File: src/rtl/mux_seq_pkg.sv
// Shared types and constants for the MuxUnit select sequencer and its datapath.
package mux_seq_pkg;
  typedef enum logic [1:0] {IDLE, RUN, DONE} state_t;

  localparam int         STEPS     = 4;
  localparam logic [1:0] LAST_STEP = 2'd3;

  // Fixed lane constants: lane 0 offers 1..3, lane 1 offers 4..6.
  localparam logic [7:0] L0_C1 = 8'd1;
  localparam logic [7:0] L0_C2 = 8'd2;
  localparam logic [7:0] L0_C3 = 8'd3;
  localparam logic [7:0] L1_C4 = 8'd4;
  localparam logic [7:0] L1_C5 = 8'd5;
  localparam logic [7:0] L1_C6 = 8'd6;
endpackage

File: src/rtl/mux_unit_sequencer_muxunit.sv
// MuxUnit datapath: two combinational 4:1 byte muxes, each picking its operand or a lane constant.
module MuxUnit
  import mux_seq_pkg::*;
#(
  parameter int WIDTH = 8
) (
  input  logic [WIDTH-1:0] op_0,
  input  logic [WIDTH-1:0] op_1,
  input  logic [1:0]       sel_0,
  input  logic [1:0]       sel_1,
  output logic [WIDTH-1:0] out_0,
  output logic [WIDTH-1:0] out_1
);
  always_comb begin
    case (sel_0)
      2'd0:    out_0 = op_0;
      2'd1:    out_0 = WIDTH'(L0_C1);
      2'd2:    out_0 = WIDTH'(L0_C2);
      default: out_0 = WIDTH'(L0_C3);
    endcase
  end

  // Lane 1 is wired so that a descending select walks 6, 5, 4, then the operand.
  always_comb begin
    case (sel_1)
      2'd0:    out_1 = op_1;
      2'd1:    out_1 = WIDTH'(L1_C4);
      2'd2:    out_1 = WIDTH'(L1_C5);
      default: out_1 = WIDTH'(L1_C6);
    endcase
  end
endmodule

File: src/rtl/mux_unit_sequencer.sv
// Sweeps MuxUnit through four select steps, folding both lanes into a sum and a max,
// then offers the result on a valid/ready handshake.
module mux_unit_sequencer
  import mux_seq_pkg::*;
#(
  parameter int WIDTH = 8,
  parameter int ACC_W = WIDTH + 3
) (
  input  logic             clk,
  input  logic             rst,
  input  logic             start,
  input  logic [WIDTH-1:0] op_0,
  input  logic [WIDTH-1:0] op_1,
  output logic             busy,
  output logic [1:0]       sel_0,
  output logic [1:0]       sel_1,
  output logic             res_valid,
  input  logic             res_ready,
  output logic [ACC_W-1:0] res_sum,
  output logic [WIDTH-1:0] res_max
);
  state_t           r_state, w_next;
  logic [1:0]       r_step;
  logic [WIDTH-1:0] r_op_0, r_op_1;
  logic [ACC_W-1:0] r_acc;
  logic [WIDTH-1:0] r_max;
  logic [WIDTH-1:0] w_out_0, w_out_1, w_lane_max, w_new_max;

  MuxUnit #(.WIDTH(WIDTH)) u_mux (
    .op_0  (r_op_0),
    .op_1  (r_op_1),
    .sel_0 (sel_0),
    .sel_1 (sel_1),
    .out_0 (w_out_0),
    .out_1 (w_out_1)
  );

  always_ff @(posedge clk) begin
    if (rst) r_state <= IDLE;
    else     r_state <= w_next;
  end

  always_comb begin
    w_next = r_state;
    case (r_state)
      IDLE:    if (start) w_next = RUN;
      RUN:     if (r_step == LAST_STEP) w_next = DONE;
      DONE:    if (res_ready) w_next = IDLE;
      default: w_next = IDLE;
    endcase
  end

  always_comb begin
    busy      = (r_state != IDLE);
    res_valid = (r_state == DONE);
    sel_0     = 2'd0;
    sel_1     = 2'd0;
    if (r_state == RUN) begin
      sel_0 = r_step;
      sel_1 = ~r_step;
    end
  end

  always_comb begin
    w_lane_max = (w_out_0 > w_out_1) ? w_out_0 : w_out_1;
    w_new_max  = (w_lane_max > r_max) ? w_lane_max : r_max;
  end

  // Accumulators double as the registered result; they only move in RUN, so DONE holds them.
  always_ff @(posedge clk) begin
    if (rst) begin
      r_step <= 2'd0;
      r_op_0 <= '0;
      r_op_1 <= '0;
      r_acc  <= '0;
      r_max  <= '0;
    end else if (r_state == IDLE && start) begin
      r_step <= 2'd0;
      r_op_0 <= op_0;
      r_op_1 <= op_1;
      r_acc  <= '0;
      r_max  <= '0;
    end else if (r_state == RUN) begin
      r_step <= r_step + 2'd1;
      r_acc  <= r_acc + ACC_W'(w_out_0) + ACC_W'(w_out_1);
      r_max  <= w_new_max;
    end
  end

  assign res_sum = r_acc;
  assign res_max = r_max;
endmodule

File: config.mk
export PLATFORM = asap7
export DESIGN_NAME = mux_unit_sequencer
export DESIGN_NICKNAME = d
export VERILOG_FILES = /design/src/rtl/mux_seq_pkg.sv /design/src/rtl/mux_unit_sequencer_muxunit.sv /design/src/rtl/mux_unit_sequencer.sv
export SDC_FILE = /design/constraint.sdc
export NUM_CORES = 1
export LEC_CHECK = 0
export BUFFER_PORTS_ARGS = -buffer_cell BUFx3_ASAP7_75t_R
export CAP_MARGIN = 10
export CORE_MARGIN = 0.5
export CORE_UTILIZATION = 29
export CORNER = TC
export CTS_CLUSTER_SIZE = 30
export DETAILED_ROUTE_END_ITERATION = 8
export PLACE_DENSITY_LB_ADDON = 0.2
export SYNTH_ARGS = -nofsm -noshare
export SYNTH_HDL_FRONTEND = slang
export SYNTH_SLANG_ARGS = --single-unit
File: constraint.sdc
# times in ps, capacitances in fF
create_clock -name clk -period 1310 [get_ports clk]
set_input_delay 65.5 -clock clk [delete_from_list [all_inputs] [get_ports clk]]
set_output_delay 65.5 -clock clk [all_outputs]
set_load 1 [all_outputs]
; Word-level counts from Yosys, hierarchy flattened
; Index checks and enable logic that the tools add are counted.
[word_totals]
mem_bits_rw = 0
input_bits = 20
mem_bits_ro = 0
wordCells = 39
latchBits = 0
output_inout_bits = 25
mem_count = 0
ff_bits = 39
[op_classes]
n_div = 0
shift = 0
n_lt_le_gt_ge = 2
eq_ne = 10
reduce_logical = 8
add_sub_neg = 3
bitwise_logic = 1
muxes = 9
n_mul = 0
[op_table]
columns = cell, count
row1 = $pmux 8 s3, 2
row2 = $add 11x8->11, 2
row3 = $gt 8x8->1, 2
row4 = $mux 2, 5
row5 = $eq 2x2->1 const B, 4
row6 = $mux 8, 1
row7 = $eq 2x1->1 const B, 3
row8 = $logic_not 2->1, 3
row9 = $pmux 2 s3, 1
row10 = $ne 2x2->1 const B, 2
row11 = $reduce_and 3->1, 1
row12 = $add 2x1->2 const B, 1
row13 = $ne 2x1->1 const B, 1
row14 = $not 2->2, 1
row15 = $reduce_and 2->1, 1
row16 = $reduce_bool 2->1, 1
row17 = $reduce_or 2->1, 1
row18 = $logic_and 1x1->1, 1

; Longest topological paths before layout
; Gate-level depths: netlist of run 1.
[depth]
depth_word = 8
depth_mapped = 23
mapped_depth_nobuf = 20

; By module
; A second synthesis of run 1 with hierarchy kept.
[unflattened]
hier_cells = 351
hier_area_um2 = 42.982
[by_module_without_submodules]
columns = mod, instances, cells_each, area_per_inst_um2
row1 = mux_unit_sequencer, 1, 329, 41.101
row2 = MuxUnit, 1, 22, 1.881

; Least setup slack after synthesis of run 1
; No wires, ideal clock.
[synth_path]
path_kind = reg-to-reg
startpoint = register r_state[0]
endpoint = register r_acc[10], in the netlist res_sum[10]
setup_time_ps = 17.1
arrival_ps = 568.9
period_less_slack_ps = 586.0
required_ps = 1292.9
slack_ps = 724.0
path_stages_with_launch = 22
path_cell_list = DFFHQNx1 > BUFx2 > OA31x2 > OR2x2 > BUFx2 > FAx1 > INVx1 > AND2x2 > FAx1 > INVx1 > FAx1 > INVx1 > FAx1 > INVx1 > OA21x2 > AOI21x1 > MAJx2 > OA21x2 > OAI22x1 > AND3x1 > XNOR2x2 > AND2x2
[synth_between]
elab_chain_cells = 6
[synth_lines]
columns = item, line_no
row1 = start: declaration, mux_unit_sequencer.sv:22  ; state_t r_state, w_next;
row2 = start signal: assignment, mux_unit_sequencer.sv:40  ; else r_state <= w_next;
row3 = $eq 2x1->1, "mux_unit_sequencer.sv:58, mux_unit_sequencer.sv:83"
row4 = $mux 2, mux_unit_sequencer.sv:58  ; if (r_state == RUN) begin
row5 = "$eq 2x2->1, or another cell as far along", mux_unit_sequencer_muxunit.sv:15  ; case (sel_0)
row6 = $pmux 8 s3, mux_unit_sequencer_muxunit.sv:15
row7 = $add 11x8->11 (2 in series), mux_unit_sequencer.sv:85  ; r_acc <= r_acc + ACC_W'(w_out_0) + ACC_W'(w_out_1);
row8 = end signal: assignment, mux_unit_sequencer.sv:85
row9 = end: declaration, mux_unit_sequencer.sv:25  ; logic [ACC_W-1:0] r_acc;
; Parallel ways exist; a longest one is shown, timed or not.
; A chain may end at the register's enable or synchronous reset.

; Worst setup path after layout of run 1
; Same ends and word-level chain as after synthesis.

==> results.json, run 1 <==
{
  "status": "completed",
  "reg2reg_slack_ps": 638,
  "worst_slew_pin_slew_ps": 166,
  "rsz0062_at_grt": "no",
  "ys_seq_elements": 39,
  "nets": 442,
  "clock-sinks": 39,
  "start_kind": "flop",
  "area_growth_pct": 11.2,
  "fin_worst_skew_ps": 4.29,
  "postCtsHoldBufs": 0,
  "cp.arrival_ps": 729,
  "via_per_inst": 7.11,
  "p_seq_frac": 0.323,
  "core_um2": 161,
  "clkLatencyLatePin_ps": 60,
  "core.rowCount": 47,
  "fillers": 803,
  "ys_seq_area_frac": 0.241,
  "required_ps": 1366,
  "power_mw": 0.130,
  "synth_top_cell_area_share": 0.241,
  "power.share.clock": 0.242,
  "grt-ovfl-total": 0,
  "syn_nets": 421,
  "gp_congestion": 0.567,
  "yosys_warnings": 1,
  "hold_viol_final": 0,
  "critical_path_buf_inv_count": 5,
  "combPwrFrac": 0.435,
  "clock_path_buffers": 2,
  "routed_wl_mm": 1.12,
  "post-cts-setup-buffer-count": 0,
  "root_buffer": "BUFx4",
  "ant_nets": 0,
  "drv_slew": 0,
  "cts_buffers": 5,
  "cp-end-kind": "flop",
  "power.switching_mw": 0.0459,
  "crit_type": "reg2reg",
  "avgRoutedWirePerCell_um": 2.20,
  "port_buffers": 44,
  "grt_usage": 0.0721,
  "vias": 3614,
  "clk_pin_slew_ps": 24,
  "initial_core_util": 0.293,
  "max_cap_viol_count": 0,
  "setup_tns_ps": 0,
  "grt_first_pass_wirelength_mm": 1.71,
  "p_int_mw": 0.0841,
  "post_cts_resized": 0,
  "crit_chain": "INVx2 > AND3x1 > OR2x2 > FAx1 > INVx1 > AND2x2 > FAx1 > INVx1 > FAx1 > INVx1 > FAx1 > INVx1 > OA21x2 > AOI21x1 > MAJx2 > OA21x2 > OAI22x1 > AND3x1 > XNOR2x2 > AND2x2",
  "dr.pass1.iters": 4,
  "finalNonFillerCells": 508,
  "fmax_mhz": 1490,
  "insertedDiodeCount": 0,
  "setup_viol": 0,
  "leakage_nw": 45.7,
  "avgSynthCellArea_um2": 0.120,
  "placed_cell_area_um2": 51.2,
  "p_per_area_mw_per_mm2": 2480,
  "drt_iter0_drc": 75,
  "grt_pass1_vias": 3229,
  "netlist_instances": 392,
  "ys_types": 39,
  "swShare": 0.353,
  "peakVddDrop_mv": 0.512,
  "period_share": 0.513,
  "cp_top_family": "simple AND/OR/NAND/NOR gates",
  "die_h_um": 13.8,
  "boundaryPins": 45,
  "async_reset_ff_frac": 0,
  "dp_hpwl_um": 862,
  "crit_path_max_incr_delay_ps": 100,
  "slew_headroom": 0.481,
  "yosysTopAreaCell": "DFFHQNx1",
  "h-tree-depth": 2,
  "ys_top_cells_by_area": "DFFHQNx1 24%, OA211x2 8.2%, NAND2x1 6.3%",
  "slowest_stage": "DFFHQNx1",
  "design_area_um2": 52.4,
  "dieArea_um2": 189,
  "cp_max_fo": 16,
  "dp_cells": 500,
  "synth_area_um2": 47.2,
  "route.detailed.drc": 0,
  "hold_path.class": "in2reg",
  "drive_above_1_share": 0.377,
  "synthFlopType": "DFFHQNx1",
  "die_x_um": 13.8,
  "layout_min_cycle_time_ps": 672,
  "grt_max_degree": 40,
  "cts_tree": "done"
}
-- placed cells by master, fill, tap and decap left out, types with 2 or more instances in the layout --
cell,count
AOI21x1,9
NOR3x1,2
AO22x1,5
OR4x1,4
AO221x1,3
AOI22x1,2
OA211x2,33
FAx1,9
OR2x2,12
OA31x2,6
AO21x1,33
OR5x1,7
AOI211x1,3
OAI21x1,6
XOR2x2,3
NOR2x1,8
DFFHQNx1,39
AND2x2,13
AND4x1,11
INVx1,44
OA21x2,11
BUFx4,5
XNOR2x2,11
AND3x1,20
OR3x1,16
AO31x2,3
BUFx3,44
OAI22x1,2
NAND2x1,34
MAJx2,6
-- power groups by stage --
stage	combinational, mW	sequential [mW]	clock, mW
4_1_cts	0.0565	0.0420	0.0320
3_5_place_dp	0.0564	0.0435	0
6_report	0.0565	0.0420	0.0314
3_3_place_gp	0.0564	0.0435	0
5_1_grt	0.0591	0.0422	0.0331
2_1_floorplan	0.0507	0.0423	0
-- state kept, by name, summed over array words and instances, names as in the netlist --
register,cells
res_max,8
r_state,2
r_step,2
r_op_0,8
r_op_1,8
res_sum,11
-- logic make-up (layout without fill, tap and decap cells) --
group / Yosys count / in the layout / share of synthesized area
XOR/XNOR: 14 / 14 / 0.0476
buffers and inverters: 76 / 98 / 0.0980
adder cells (fa/ha/maj): 15 / 15 / 0.0556
AND/OR/NAND/NOR: 129 / 129 / 0.253
AO/OA/AOI/OAI: 119 / 119 / 0.305
flip-flops: 39 / 39 / 0.241
-- worst paths after layout --
kind / from / endpoint / cells after the start
max: r_state[0] / res_sum[10] / 20
min: rst / r_state[0] / 2
max reg2reg: r_state[0] / res_sum[10] / 20
min reg2reg: res_sum[9] / res_sum[9] / 2
-- layer usage --
metal | GRT usage | routed length [um] | vias to the layer above
M7 | 0 | 0 | -
M6 | 0 | 1 | 0
M5 | 0.0184 | 24 | 2
M4 | 0.0205 | 60 | 32
M3 | 0.145 | 569 | 175
M2 | 0.165 | 461 | 1998
M1 | - | - | 1407
-- synthesized netlist by cell type (2+ instances only) --
library cell	instances
AND2x2	13
AND3x1	20
AND4x1	11
AO21x1	33
AO221x1	3
AO22x1	5
AO31x2	3
AOI211x1	3
AOI21x1	9
AOI22x1	2
BUFx2	25
BUFx3	2
BUFx6f	2
DFFHQNx1	39
FAx1	9
INVx1	44
MAJx2	6
NAND2x1	34
NOR2x1	8
NOR3x1	2
OA211x2	33
OA21x2	11
OA31x2	6
OAI21x1	6
OAI22x1	2
OR2x2	12
OR3x1	16
OR4x1	4
OR5x1	7
XNOR2x2	11
XOR2x2	3
-- layout make-up --
type / count / area (um2) / area share
Timing Repair Buffer: 44 / 3.85 / 0.0734
Sequential cell: 39 / 11.4 / 0.217
Inverter: 46 / 2.07 / 0.0395
Tap cell: 94 / 2.74 / 0.0523
Clock buffer: 8 / 1.22 / 0.0234
Multi-Input combinational cell: 277 / 31.2 / 0.595
-- metrics by stage --
stage / hold WS, ps / util / setup WS, ps
finish: 14.0 / 0.326 / 638
global route: 11.8 / 0.326 / 614
CTS: 12.5 / 0.326 / 635
detailed placement: 76.8 / 0.318 / 635
global placement: 76.0 / 0.318 / 642
floorplan: 60.2 / - / 724
Power figures use the tool's default switching activity.
==> inputs of run 2 (changes only) <==
==> constraint.sdc (replaced) <==
# times in ps, capacitances in fF
create_clock -name clk -period 564 [get_ports clk]
set_input_delay 28.2 -clock clk [delete_from_list [all_inputs] [get_ports clk]]
set_output_delay 28.2 -clock clk [all_outputs]
set_load 1 [all_outputs]
==> results.json, run 2 (synthesis gave the netlist of run 1 again) <==
{
  "slew_headroom": 0.565,
  "clkLatencyLatePin_ps": 58,
  "dieArea_um2": 189,
  "core_um2": 161,
  "fillers": 816,
  "final_cell_mix": "84 x BUFx3, 43 x INVx1, 37 x DFFHQNx1",
  "fmax_mhz": 1810,
  "die_x_um": 13.8,
  "die_h_um": 13.8,
  "cp-end-kind": "flop",
  "grt-ovfl-total": 0,
  "insertedDiodeCount": 0,
  "nets": 506,
  "clock_path_buffers": 2,
  "port_buffers": 44,
  "vias": 3839,
  "dp_cells": 537,
  "routed_wl_mm": 1.17,
  "initial_core_util": 0.293,
  "cp.arrival_ps": 599,
  "cts_tree": "done",
  "p_per_area_mw_per_mm2": 5100,
  "rsz0062_at_grt": "yes",
  "clk_pin_slew_ps": 23,
  "hold_viol_final": 0,
  "worst_slew_pin_slew_ps": 139,
  "grt_max_degree": 39,
  "final_core_utilization": 0.358,
  "grt_pass1_vias": 3614,
  "finalNonFillerCells": 572,
  "status": "completed",
  "ant_nets": 0,
  "drive_above_1_share": 0.471,
  "dr.pass1.iters": 4,
  "drv_slew": 0,
  "gp_congestion": 0.537,
  "dp_hpwl_um": 926,
  "peakVddDrop_mv": 1.23,
  "drt_iter0_drc": 111,
  "grt_usage": 0.0761,
  "via_per_inst": 6.71,
  "area_growth_pct": 22.2,
  "start_kind": "flop",
  "max_cap_viol_count": 0,
  "final_common_cell": "BUFx3",
  "clock-sinks": 39,
  "cts_buffers": 5,
  "crit_type": "reg2reg",
  "largest_register_ffs": 11,
  "setup_viol": 0,
  "fin_worst_skew_ps": 3.14,
  "cp_max_fo": 9,
  "h-tree-depth": 2,
  "boundaryPins": 45,
  "leakage_nw": 54.3,
  "route.detailed.drc": 0,
  "hold_path.class": "in2reg",
  "grt_first_pass_wirelength_mm": 1.82,
  "avgRoutedWirePerCell_um": 2.05,
  "required_ps": 611,
  "layout_min_cycle_time_ps": 552,
  "core.rowCount": 47,
  "root_buffer": "BUFx4",
  "period_share": 0.979
}
-- run 2: cell types whose count changed in the layout (fill, tap and decap cells not counted), moves of 2 or more --
cell / previous run / this run
DFFHQNx1: 39 / 37
BUFx2: 1 / 20
BUFx3: 44 / 84
BUFx6f: 0 / 5
DFFHQNx2: 0 / 2
INVx3: 0 / 2
-- run 2: layout make-up --
type | instances | area [um2] | area share
clock buffers | 6 | 0.583 | 0.0101
clock inverters | 2 | 0.146 | 0.00253
flip-flops and latches | 39 | 11.4 | 0.198
multi-input cells | 277 | 31.3 | 0.542
inverters | 46 | 2.08 | 0.0361
repair buffers | 108 | 9.46 | 0.164
well taps | 94 | 2.74 | 0.0475
-- run 2: metrics by stage --
step / TNS, ps / area [um2] / power (mW) / hold WS (ps) / worst slack, ps
3_3_place_gp: 0 / 54.7 / 0.245 / 42.8 / 5.93
3_5_place_dp: 0 / 54.7 / 0.245 / 43.3 / 2.48
2_1_floorplan: -6.85 / 47.3 / 0.217 / 22.9 / -5.44
4_1_cts: 0 / 56.8 / 0.294 / 7.71 / 2.13
5_1_grt: -7.44 / 57.7 / 0.306 / 7.07 / -7.44
6_report: 0 / 57.7 / 0.294 / 9.27 / 11.9
-- run 2: final timing paths --
check                               start          to  slack, ps  cells after the start
worst max-delay path            r_step[1]  res_max[3]         12                     13
worst min-delay path            res_ready  r_state[1]          9                      4
worst max register to register  r_step[1]  res_max[3]         12                     13
worst min register to register  r_step[1]   r_step[1]         76                      2
-- run 2: worst max-delay path, cell delays in order (launching register included) --
cell,delay [ps]
DFFHQNx2,71
BUFx3,26
AND2x2,29
OA31x2,33
XNOR2x2,39
OR5x1,51
OR3x1,44
BUFx3,28
AND4x1,20
OR4x1,41
OR5x1,51
OA31x2,41
NAND2x2,31
OA211x2,33
-- run 2: timing repair --
action | in CTS | in global routing
endpoints found under the hold margin | 18 | 0
hold buffers | 19 | 0
setup buffers | 0 | 8
setup endpoints to repair | 0 | 10
resized for setup | 0 | 7
-- run 2: power by group --
group / switching, mW / leakage, nW / internal [mW] / total, mW
Combinational: 0.0736 / 44.7 / 0.0749 / 0.149
Clock: 0.0298 / 0.819 / 0.0193 / 0.0491
Sequential: 0.00705 / 8.82 / 0.0897 / 0.0967
-- run 2: metal layers --
layer,track usage,routed length (um)
M6,0,0
M7,0,0
M5,0.0164,22
M2,0.174,495
M3,0.159,600
M4,0.0172,52
==> inputs of run 3 (changes only) <==
==> constraint.sdc (replaced) <==
# times in ps, capacitances in fF
create_clock -name clk -period 550 [get_ports clk]
set_input_delay 27.5 -clock clk [delete_from_list [all_inputs] [get_ports clk]]
set_output_delay 27.5 -clock clk [all_outputs]
set_load 1 [all_outputs]
==> results.json, run 3 (synthesis gave the netlist of run 1 again) <==
{
  "dr.pass1.iters": 4,
  "worst_slew_pin_slew_ps": 131,
  "cp-end-kind": "flop",
  "slowest_stage": "DFFHQNx1",
  "setup_viol": 0,
  "vias": 3872,
  "power_mw": 0.311,
  "peakVddDrop_mv": 1.22,
  "cp.arrival_ps": 603,
  "via_per_inst": 6.59,
  "p_per_area_mw_per_mm2": 5240,
  "slew_headroom": 0.591,
  "die_x_um": 13.8,
  "leakage_nw": 56.8,
  "grt_first_pass_wirelength_mm": 1.83,
  "design_area_um2": 59.2,
  "nets": 522,
  "status": "completed",
  "layout_min_cycle_time_ps": 544,
  "core_um2": 161,
  "placed_cell_area_um2": 55.9,
  "required_ps": 608,
  "hold_path.class": "in2reg",
  "whs_ps": 6.83,
  "dp_hpwl_um": 930,
  "combPwrFrac": 0.518,
  "start_kind": "flop",
  "fin_worst_skew_ps": 3.57,
  "root_buffer": "BUFx4",
  "core.rowCount": 47,
  "dieArea_um2": 189,
  "boundaryPins": 45,
  "ant_nets": 0,
  "gp_congestion": 0.533,
  "area_growth_pct": 25.5,
  "h-tree-depth": 2,
  "final_core_utilization": 0.368,
  "grt_max_degree": 39,
  "grt-ovfl-total": 0,
  "final_common_cell": "BUFx3",
  "p_int_mw": 0.195,
  "crit_chain": "BUFx3 > OA31x2 > OR2x2 > FAx1 > INVx1 > AND2x2 > FAx1 > INVx1 > FAx1 > INVx1 > FAx1 > INVx1 > OA21x2 > AOI21x1 > MAJx2 > OA21x2 > OAI22x1 > AND3x1 > XNOR2x2 > AND2x2",
  "clk_pin_slew_ps": 24,
  "power.switching_mw": 0.115,
  "hold_path_depth": 4,
  "clock-sinks": 39,
  "drt_iter0_drc": 96,
  "crit_type": "reg2reg",
  "route.detailed.drc": 0,
  "grt_usage": 0.0764,
  "drv_slew": 0,
  "max_cap_viol_count": 0,
  "avgRoutedWirePerCell_um": 1.99,
  "rr_worst_depth": 20,
  "port_buffers": 44,
  "fmax_mhz": 1840,
  "largest_register_ffs": 11,
  "p_seq_frac": 0.318,
  "clock_path_buffers": 2,
  "insertedDiodeCount": 0,
  "cts_tree": "done",
  "die_h_um": 13.8,
  "power.share.clock": 0.163,
  "grt_pass1_vias": 3719,
  "initial_core_util": 0.293,
  "cts_buffers": 5,
  "rsz0062_at_grt": "yes",
  "clkLatencyLatePin_ps": 58,
  "crit_path_max_incr_delay_ps": 72,
  "final_cell_mix": "97 x BUFx3, 43 x INVx1, 39 x DFFHQNx1",
  "cp_max_fo": 6,
  "swShare": 0.371,
  "drive_above_1_share": 0.488,
  "period_share": 0.990,
  "routed_wl_mm": 1.17,
  "hold_viol_final": 0
}
## run 3: changes by cell type in the layout (fill, tap and decap cells not counted)
cell / before / now
OR3x2: 0 / 2
DFFHQNx1: 37 / 39
BUFx4f: 0 / 1
BUFx6f: 5 / 7
DFFHQNx2: 2 / 0
BUFx3: 84 / 97
OR3x1: 16 / 14
## run 3: repair_timing
item / 4_1_cts / 5_1_grt
hold buffers: 19 / 0
setup endpoints to repair: 4 / 10
setup buffers: 2 / 8
pin swaps: 1 / 10
resized for setup: 3 / 6
endpoints found under the hold margin: 18 / 0
## run 3: worst paths after layout
path,startpoint,endpoint,slack [ps]
hold / removal,res_ready,r_state[1],7
setup / recovery,r_step[0],res_sum[10],6
hold reg to reg,res_sum[9],res_sum[9],77
setup reg to reg,r_step[0],res_sum[10],6
## run 3: routing by layer
layer | vias up | global-route usage | routed length (um)
M1 | 1567 | - | -
M2 | 2131 | 0.169 | 488
M3 | 143 | 0.164 | 608
M4 | 31 | 0.0183 | 51
M5 | 0 | 0.0166 | 21
M6 | 0 | 0 | 0
M7 | - | 0 | 0
## run 3: per-stage QoR
stage,TNS (ps),instances,worst slack (ps)
after CTS,0,580,0.141
after global routing,-26.4,588,-17.9
after detailed placement,-19.4,551,-7.84
after floorplan,-34.8,392,-19.4
final,0,588,5.70
after global placement,-8.57,551,-3.76
## run 3: power by group through the flow
| stage | Combinational (mW) | Sequential, mW | Clock, mW |
|---|---|---|---|
| 2_1_floorplan | 0.121 | 0.101 | 0 |
| 3_3_place_gp | 0.153 | 0.103 | 0 |
| 3_5_place_dp | 0.154 | 0.103 | 0 |
| 4_1_cts | 0.158 | 0.0990 | 0.0523 |
| 5_1_grt | 0.168 | 0.0995 | 0.0549 |
| 6_report | 0.161 | 0.0989 | 0.0507 |
## run 3: final cells by class
| type | count | area, um2 |
|---|---|---|
| fill | 821 | 102 |
| multi-input combinational | 277 | 31.3 |
| sequential | 39 | 11.4 |
| timing repair buffer | 124 | 11.0 |
| tap | 94 | 2.74 |
| inverter | 46 | 2.08 |
| clock buffer | 6 | 0.583 |
| clock inverter | 2 | 0.146 |
## run 3: critical path, delay by kind of cell (launching register included)
kind / cells / cell delay (ps)
AO/OA/AOI/OAI: 5 / 101
XOR/XNOR: 1 / 35
adder cells (fa/ha/maj): 5 / 136
buffers and inverters: 5 / 100
flip-flops: 1 / 72
AND/OR/NAND/NOR: 4 / 100
